==> config.mk <==
export PLATFORM = ihp-sg13g2
export DESIGN_NAME = pipe_hazard_ctrl_flat
export DESIGN_NICKNAME = d
export VERILOG_FILES = /design/src/rtl/pipe_hazard_ctrl_if.sv /design/src/rtl/pipe_hazard_ctrl.sv /design/src/flat_wrapper.sv
export SDC_FILE = /design/constraint.sdc
export NUM_CORES = 1
export LEC_CHECK = 0
export BUFFER_PORTS_ARGS = -buffer_cell sg13g2_buf_2
export CAP_MARGIN = 20
export CORE_AREA = 20 20 83 86
export DETAILED_ROUTE_END_ITERATION = 8
export DIE_AREA = 0 0 103 106
export PLACE_DENSITY = 0.48
export SETUP_SLACK_MARGIN = 0.05
export SYNTH_ARGS = -nofsm -noshare
export SYNTH_HDL_FRONTEND = slang
export SYNTH_SLANG_ARGS = --single-unit
export TNS_END_PERCENT = 30
==> constraint.sdc <==
create_clock -name clk -period 2.3 [get_ports clk]
set_input_delay 0.345 -clock clk [delete_from_list [all_inputs] [get_ports clk]]
set_output_delay 0.345 -clock clk [all_outputs]
set_load 0.02 [all_outputs]
==> src/rtl/pipe_hazard_ctrl_if.sv <==
// Bundle of ID/EX/MEM hazard inputs and pipeline control outputs for pipe_hazard_ctrl.
// The master modport is the pipeline/decoder side; the slave modport is the hazard controller.
interface pipe_hazard_ctrl_if;

    // ID-stage operand and branch information
    logic [4:0] id_rn;
    logic [4:0] id_rm;
    logic       id_uses_rn;
    logic       id_uses_rm;
    logic       id_is_cbz;
    logic       id_is_blt;
    logic       id_br_taken;

    // EX-stage producer information
    logic [4:0] ex_rd;
    logic       ex_reg_write;
    logic       ex_mem_read;
    logic       ex_flagset;

    // MEM-stage producer and data-memory handshake
    logic [4:0] mem_rd;
    logic       mem_mem_read;
    logic       mem_req;
    logic       mem_ready;

    // Pipeline register controls
    logic       pc_we;
    logic       ifid_we;
    logic       idex_we;
    logic       exmem_we;
    logic       memwb_we;
    logic       idex_bubble;
    logic       ifid_flush;

    modport master (
        output id_rn, id_rm, id_uses_rn, id_uses_rm, id_is_cbz, id_is_blt, id_br_taken,
        output ex_rd, ex_reg_write, ex_mem_read, ex_flagset,
        output mem_rd, mem_mem_read, mem_req, mem_ready,
        input  pc_we, ifid_we, idex_we, exmem_we, memwb_we, idex_bubble, ifid_flush
    );

    modport slave (
        input  id_rn, id_rm, id_uses_rn, id_uses_rm, id_is_cbz, id_is_blt, id_br_taken,
        input  ex_rd, ex_reg_write, ex_mem_read, ex_flagset,
        input  mem_rd, mem_mem_read, mem_req, mem_ready,
        output pc_we, ifid_we, idex_we, exmem_we, memwb_we, idex_bubble, ifid_flush
    );

endinterface

==> src/rtl/pipe_hazard_ctrl.sv <==
// Pipeline hazard controller for the 5-stage pipeline: load-use, CBZ-operand and
// BLT-flag stalls, memory-wait freeze and taken-branch fetch squash.
// Optional performance counters are built when HAZARD_PERF_CNT_EN is defined.
module pipe_hazard_ctrl #(
    parameter int unsigned STALL_MAX = 2
`ifdef HAZARD_PERF_CNT_EN
    ,
    parameter int unsigned PERF_W    = 32
`endif
) (
    input  logic                 clk,
    input  logic                 reset_n,
    pipe_hazard_ctrl_if.slave    hz
`ifdef HAZARD_PERF_CNT_EN
    ,
    output logic [PERF_W-1:0]    perf_stall_cnt,
    output logic [PERF_W-1:0]    perf_flush_cnt
`endif
);

    localparam int unsigned STALL_W = $clog2(STALL_MAX + 1);
    localparam logic [4:0]  XZR     = 5'd31;

    typedef enum logic [1:0] {
        ST_INIT = 2'd0,
        ST_RUN  = 2'd1,
        ST_HAZ  = 2'd2
    } state_t;

    state_t               state_q;
    state_t               state_d;
    logic [STALL_W-1:0]   stall_q;
    logic [STALL_W-1:0]   stall_d;

    logic                 rn_hit_ex;
    logic                 rm_hit_ex;
    logic                 rm_hit_mem;
    logic                 load_use;
    logic                 cbz_ex;
    logic                 cbz_mem;
    logic                 blt_flag;
    logic                 mem_wait;
    logic [STALL_W-1:0]   haz_len;

    logic                 pc_we;
    logic                 ifid_we;
    logic                 idex_we;
    logic                 exmem_we;
    logic                 memwb_we;
    logic                 idex_bubble;
    logic                 ifid_flush;

    // Operand match terms; XZR never forms a dependency
    always_comb begin
        rn_hit_ex  = hz.id_uses_rn && (hz.id_rn != XZR) && (hz.id_rn == hz.ex_rd);
        rm_hit_ex  = hz.id_uses_rm && (hz.id_rm != XZR) && (hz.id_rm == hz.ex_rd);
        rm_hit_mem = (hz.id_rm != XZR) && (hz.id_rm == hz.mem_rd);
        load_use   = hz.ex_mem_read && (rn_hit_ex || rm_hit_ex);
        cbz_ex     = hz.id_is_cbz && hz.ex_reg_write && (hz.id_rm != XZR) && (hz.id_rm == hz.ex_rd);
        cbz_mem    = hz.id_is_cbz && hz.mem_mem_read && rm_hit_mem;
        blt_flag   = hz.id_is_blt && hz.ex_flagset;
        mem_wait   = hz.mem_req && !hz.mem_ready;
    end

    // Hazard length: the longest of all applicable conditions
    always_comb begin
        haz_len = '0;
        if (load_use || cbz_ex || cbz_mem || blt_flag) begin
            haz_len = STALL_W'(1);
        end
        if (cbz_ex && hz.ex_mem_read) begin
            haz_len = STALL_W'(2);
        end
    end

    // State and stall counter register
    always_ff @(posedge clk or negedge reset_n) begin
        if (!reset_n) begin
            state_q <= ST_INIT;
            stall_q <= '0;
        end else begin
            state_q <= state_d;
            stall_q <= stall_d;
        end
    end

    // Next-state and pipeline control decode
    always_comb begin
        state_d     = state_q;
        stall_d     = stall_q;
        pc_we       = 1'b1;
        ifid_we     = 1'b1;
        idex_we     = 1'b1;
        exmem_we    = 1'b1;
        memwb_we    = 1'b1;
        idex_bubble = 1'b0;
        ifid_flush  = 1'b0;

        unique case (state_q)
            ST_INIT: begin
                pc_we       = 1'b0;
                ifid_we     = 1'b0;
                idex_we     = 1'b0;
                exmem_we    = 1'b0;
                memwb_we    = 1'b0;
                idex_bubble = 1'b1;
                ifid_flush  = 1'b1;
                state_d     = ST_RUN;
            end

            ST_RUN: begin
                if (mem_wait) begin
                    pc_we    = 1'b0;
                    ifid_we  = 1'b0;
                    idex_we  = 1'b0;
                    exmem_we = 1'b0;
                    memwb_we = 1'b0;
                end else if (haz_len != '0) begin
                    pc_we       = 1'b0;
                    ifid_we     = 1'b0;
                    idex_bubble = 1'b1;
                    if (haz_len > STALL_W'(1)) begin
                        stall_d = haz_len - STALL_W'(1);
                        state_d = ST_HAZ;
                    end
                end else if (hz.id_br_taken) begin
                    ifid_flush = 1'b1;
                end
            end

            ST_HAZ: begin
                if (mem_wait) begin
                    pc_we    = 1'b0;
                    ifid_we  = 1'b0;
                    idex_we  = 1'b0;
                    exmem_we = 1'b0;
                    memwb_we = 1'b0;
                end else begin
                    pc_we       = 1'b0;
                    ifid_we     = 1'b0;
                    idex_bubble = 1'b1;
                    stall_d     = stall_q - STALL_W'(1);
                    if (stall_q <= STALL_W'(1)) begin
                        stall_d = '0;
                        state_d = ST_RUN;
                    end
                end
            end

            default: begin
                state_d = ST_INIT;
                stall_d = '0;
            end
        endcase
    end

    assign hz.pc_we       = pc_we;
    assign hz.ifid_we     = ifid_we;
    assign hz.idex_we     = idex_we;
    assign hz.exmem_we    = exmem_we;
    assign hz.memwb_we    = memwb_we;
    assign hz.idex_bubble = idex_bubble;
    assign hz.ifid_flush  = ifid_flush;

`ifdef HAZARD_PERF_CNT_EN
    logic [PERF_W-1:0] perf_stall_q;
    logic [PERF_W-1:0] perf_flush_q;

    // Saturating bubble/flush counters, counting only once the pipeline runs
    always_ff @(posedge clk or negedge reset_n) begin
        if (!reset_n) begin
            perf_stall_q <= '0;
            perf_flush_q <= '0;
        end else begin
            if ((state_q != ST_INIT) && idex_bubble && (perf_stall_q != '1)) begin
                perf_stall_q <= perf_stall_q + PERF_W'(1);
            end
            if ((state_q != ST_INIT) && ifid_flush && (perf_flush_q != '1)) begin
                perf_flush_q <= perf_flush_q + PERF_W'(1);
            end
        end
    end

    assign perf_stall_cnt = perf_stall_q;
    assign perf_flush_cnt = perf_flush_q;
`endif

endmodule

==> src/flat_wrapper.sv <==
// flat-port wrapper written by rule: the top's interface ports become plain ports
module pipe_hazard_ctrl_flat 
#(
    parameter int unsigned STALL_MAX = 2

)
  (clk, reset_n, hz_id_rn, hz_id_rm, hz_id_uses_rn, hz_id_uses_rm, hz_id_is_cbz, hz_id_is_blt, hz_id_br_taken, hz_ex_rd, hz_ex_reg_write, hz_ex_mem_read, hz_ex_flagset, hz_mem_rd, hz_mem_mem_read, hz_mem_req, hz_mem_ready, hz_pc_we, hz_ifid_we, hz_idex_we, hz_exmem_we, hz_memwb_we, hz_idex_bubble, hz_ifid_flush);
  pipe_hazard_ctrl_if hz_i ();
  input  logic clk;
  input  logic reset_n;
  input wire logic [$bits(hz_i.id_rn)-1:0] hz_id_rn;
  input wire logic [$bits(hz_i.id_rm)-1:0] hz_id_rm;
  input wire logic [$bits(hz_i.id_uses_rn)-1:0] hz_id_uses_rn;
  input wire logic [$bits(hz_i.id_uses_rm)-1:0] hz_id_uses_rm;
  input wire logic [$bits(hz_i.id_is_cbz)-1:0] hz_id_is_cbz;
  input wire logic [$bits(hz_i.id_is_blt)-1:0] hz_id_is_blt;
  input wire logic [$bits(hz_i.id_br_taken)-1:0] hz_id_br_taken;
  input wire logic [$bits(hz_i.ex_rd)-1:0] hz_ex_rd;
  input wire logic [$bits(hz_i.ex_reg_write)-1:0] hz_ex_reg_write;
  input wire logic [$bits(hz_i.ex_mem_read)-1:0] hz_ex_mem_read;
  input wire logic [$bits(hz_i.ex_flagset)-1:0] hz_ex_flagset;
  input wire logic [$bits(hz_i.mem_rd)-1:0] hz_mem_rd;
  input wire logic [$bits(hz_i.mem_mem_read)-1:0] hz_mem_mem_read;
  input wire logic [$bits(hz_i.mem_req)-1:0] hz_mem_req;
  input wire logic [$bits(hz_i.mem_ready)-1:0] hz_mem_ready;
  output wire logic [$bits(hz_i.pc_we)-1:0] hz_pc_we;
  output wire logic [$bits(hz_i.ifid_we)-1:0] hz_ifid_we;
  output wire logic [$bits(hz_i.idex_we)-1:0] hz_idex_we;
  output wire logic [$bits(hz_i.exmem_we)-1:0] hz_exmem_we;
  output wire logic [$bits(hz_i.memwb_we)-1:0] hz_memwb_we;
  output wire logic [$bits(hz_i.idex_bubble)-1:0] hz_idex_bubble;
  output wire logic [$bits(hz_i.ifid_flush)-1:0] hz_ifid_flush;
  assign hz_i.id_rn = hz_id_rn;
  assign hz_i.id_rm = hz_id_rm;
  assign hz_i.id_uses_rn = hz_id_uses_rn;
  assign hz_i.id_uses_rm = hz_id_uses_rm;
  assign hz_i.id_is_cbz = hz_id_is_cbz;
  assign hz_i.id_is_blt = hz_id_is_blt;
  assign hz_i.id_br_taken = hz_id_br_taken;
  assign hz_i.ex_rd = hz_ex_rd;
  assign hz_i.ex_reg_write = hz_ex_reg_write;
  assign hz_i.ex_mem_read = hz_ex_mem_read;
  assign hz_i.ex_flagset = hz_ex_flagset;
  assign hz_i.mem_rd = hz_mem_rd;
  assign hz_i.mem_mem_read = hz_mem_mem_read;
  assign hz_i.mem_req = hz_mem_req;
  assign hz_i.mem_ready = hz_mem_ready;
  assign hz_pc_we = hz_i.pc_we;
  assign hz_ifid_we = hz_i.ifid_we;
  assign hz_idex_we = hz_i.idex_we;
  assign hz_exmem_we = hz_i.exmem_we;
  assign hz_memwb_we = hz_i.memwb_we;
  assign hz_idex_bubble = hz_i.idex_bubble;
  assign hz_ifid_flush = hz_i.ifid_flush;
  pipe_hazard_ctrl #(.STALL_MAX(STALL_MAX)) u_core (.clk(clk), .reset_n(reset_n), .hz(hz_i));
endmodule
==> results.sh <==
export IMPL_syn_nets=103
export IMPL_antenna_found_initial=0
export IMPL_worstPathRequired_ps=1960
export IMPL_finalClockSkew_ps=1.45
export IMPL_core_area_um2=3770
export IMPL_ctsHoldBuffers=0
export IMPL_grt_max_degree=9
export IMPL_tapCellCount=0
export IMPL_num_antenna_cells=0
export IMPL_worstReg2RegStart="u_core.state_q[0]$_DFFE_PN0P_"
export IMPL_rsz0062_at_grt="no"
export IMPL_grt_pass1_vias=647
export IMPL_synth_top_area_cell="dfrbpq_1"
export IMPL_io_buffers=39
export IMPL_r2r_end="u_core.stall_q[1]$_DFFE_PN0P_"
export IMPL_syn_area_per_cell_um2=12.5
export IMPL_hpwl_mm=2.40
export IMPL_run_status="finished clean"
export IMPL_finalHoldViolCount=0
export IMPL_fin_crit_sh_pct=69.4
export IMPL_cts_resized=0
export IMPL_synth_area_leaders="dfrbpq_1 22%, xor2_1 13%, a21oi_1 8.3%, o21ai_1 7.3%, xnor2_1 6.7%"
export IMPL_synth_top_area_share_pct=22.5
export IMPL_irDropWorstVdd_mv=0.307
export IMPL_antenna_left=0
export IMPL_syn_area_um2=873
export IMPL_clock_tree_buffer_depth=2
export IMPL_die_w_um=103
export IMPL_cts_setup_buffers=0
export IMPL_post_route_drc_count=0
export IMPL_power_density_nw_per_um2=165
export IMPL_reg2reg_slack_ps=1360
export IMPL_fill_cells=271
export IMPL_crit_path_start_kind="input port"
export IMPL_cp_max_fo=3
export IMPL_fp_dieH_um=106
export IMPL_vias_per_cell=5.38
export IMPL_cts_root_buffer="buf_2"
export IMPL_min_from="u_core.stall_q[1]$_DFFE_PN0P_"
export IMPL_overflow=0
export IMPL_clock_latency_ps=130
export IMPL_clk_pin_slew_ps=30
export IMPL_setup_viol=0
export IMPL_finish_utilization_pct=32.6
export IMPL_ys_warnings_count=1
export IMPL_leakage_nw=162
export IMPL_grt_util_all_layers_pct=3.58
export IMPL_via_count=586
export IMPL_finalWirelength_mm=2.66
export IMPL_grt_pass1_wl_mm=4.08
export IMPL_gp_congestion=0.586
export IMPL_ys_ff_latch=4
export IMPL_hp_class="reg2reg"
export IMPL_area_delta_synth_final_pct=41.2
export IMPL_synth_main_ff_cell="dfrbpq_1"
export IMPL_clock_sinks=4
export IMPL_ys_top_cells_by_count="8 x a21oi_1, 8 x xor2_1, 7 x o21ai_1, 6 x nand2_1"
export IMPL_r2r_cells=5
export IMPL_start_util_pct=23.1
export IMPL_io_pins=40
export IMPL_cts_tree="built"
export IMPL_slew_viol_final=0
export IMPL_drive_above_1_share_pct=39.4
export IMPL_nets=144
export IMPL_min_period_ps=1600
export IMPL_firstDrtPassIters=4
export IMPL_end_kind="output pin"
export IMPL_ys_types=23
export IMPL_arrival_ps=1250
export IMPL_dieArea_um2=10900
export IMPL_path_class="in2out"
export IMPL_fanout_violations=0
export IMPL_tns_ps=0
export IMPL_htreeDepth=1
export IMPL_synthCells=70
export IMPL_tightestPinTransition_ps=217
export IMPL_yosysSeqAreaShare_pct=22.5
export IMPL_max_slew_margin_pct=91.3
export IMPL_fmax_ghz=0.627
export IMPL_hold_depth=1
export IMPL_drv_cap=0
export IMPL_cts_buffers=3
export IMPL_rows=16
export IMPL_min_delay_worst_endpoint="u_core.stall_q[1]$_DFFE_PN0P_"
export IMPL_drtIter0Drc=36
export IMPL_wl_per_cell_um=24.4
## flip-flops by register name (all words and copies together) (netlist names)
name	count
u_core.stall_q	2
u_core.state_q	2
## report_power, final
group / total, mW / internal, mW / switching (mW)
sequential: 0.0978 / 0.0954 / 0.00241
combinational: 0.0644 / 0.0340 / 0.0304
clock: 0.0417 / 0.0254 / 0.0162
## logic make-up after synthesis
| kind of cell | Yosys count | synth area share (%) |
|---|---|---|
| DFF | 4 | 22.5 |
| AOI/OAI and AO/OA | 19 | 21.4 |
| buffers and inverters | 7 | 4.99 |
| and+or+nand+nor | 28 | 31.2 |
| xor gates and xnor gates | 12 | 20.0 |
## metal layers
layer / wire length (µm) / track usage (%) / vias to the layer above
Metal1: - / - / 333
Metal2: 1370 / 8.55 / 247
Metal3: 1280 / 6.12 / 6
Metal4: 12 / 0 / 0
Metal5: 0 / 0 / -
## layout make-up
class / count / area [µm²] / area share [%]
clock buffer: 3 / 27.2 / 2.21
timing repair buffer: 39 / 354 / 28.7
sequential: 4 / 196 / 15.9
inverter: 4 / 21.8 / 1.77
multi-input combinational: 59 / 633 / 51.4
## through the flow
step                      hold WS, ps  total power, mW  worst slack (ps)  instances  cell area (µm²)
after detailed placement          280            0.163               707        106             1200
after global placement            288            0.162               749        106             1200
final                             286            0.204               704        109             1230
after floorplan                   267            0.129               737         70              873
after CTS                         288            0.205               703        109             1230
after global routing              317            0.215               604        109             1230
## layout by cell type (no fill, tap or decap), drive strengths merged, types with 3 or more instances in the layout
| master | n |
|---|---|
| buf | 42 |
| xor2 | 8 |
| a21oi | 8 |
| o21ai | 7 |
| nand2 | 6 |
| inv | 4 |
| nand4 | 4 |
| xnor2 | 4 |
| dfrbpq | 4 |
| nand3 | 3 |
## worst max-delay path, cell delays in order
cell	delay (ps)
buf_2	80
and4_1	180
a221oi_1	80
a22oi_1	120
nand4_1	180
a21oi_1	140
buf_2	130
## worst max path at each step
stage                startpoint        to  slack [ps]  cells past startpoint
floorplan           hz_id_rm[0]  hz_pc_we         740                      6
global placement    hz_id_rm[0]  hz_pc_we         750                      7
detailed placement  hz_id_rm[2]  hz_pc_we         710                      7
CTS                 hz_id_rm[2]  hz_pc_we         700                      7
global route        hz_id_rm[2]  hz_pc_we         600                      7
finish              hz_id_rm[2]  hz_pc_we         700                      7
(Power assumes the default switching activity.)
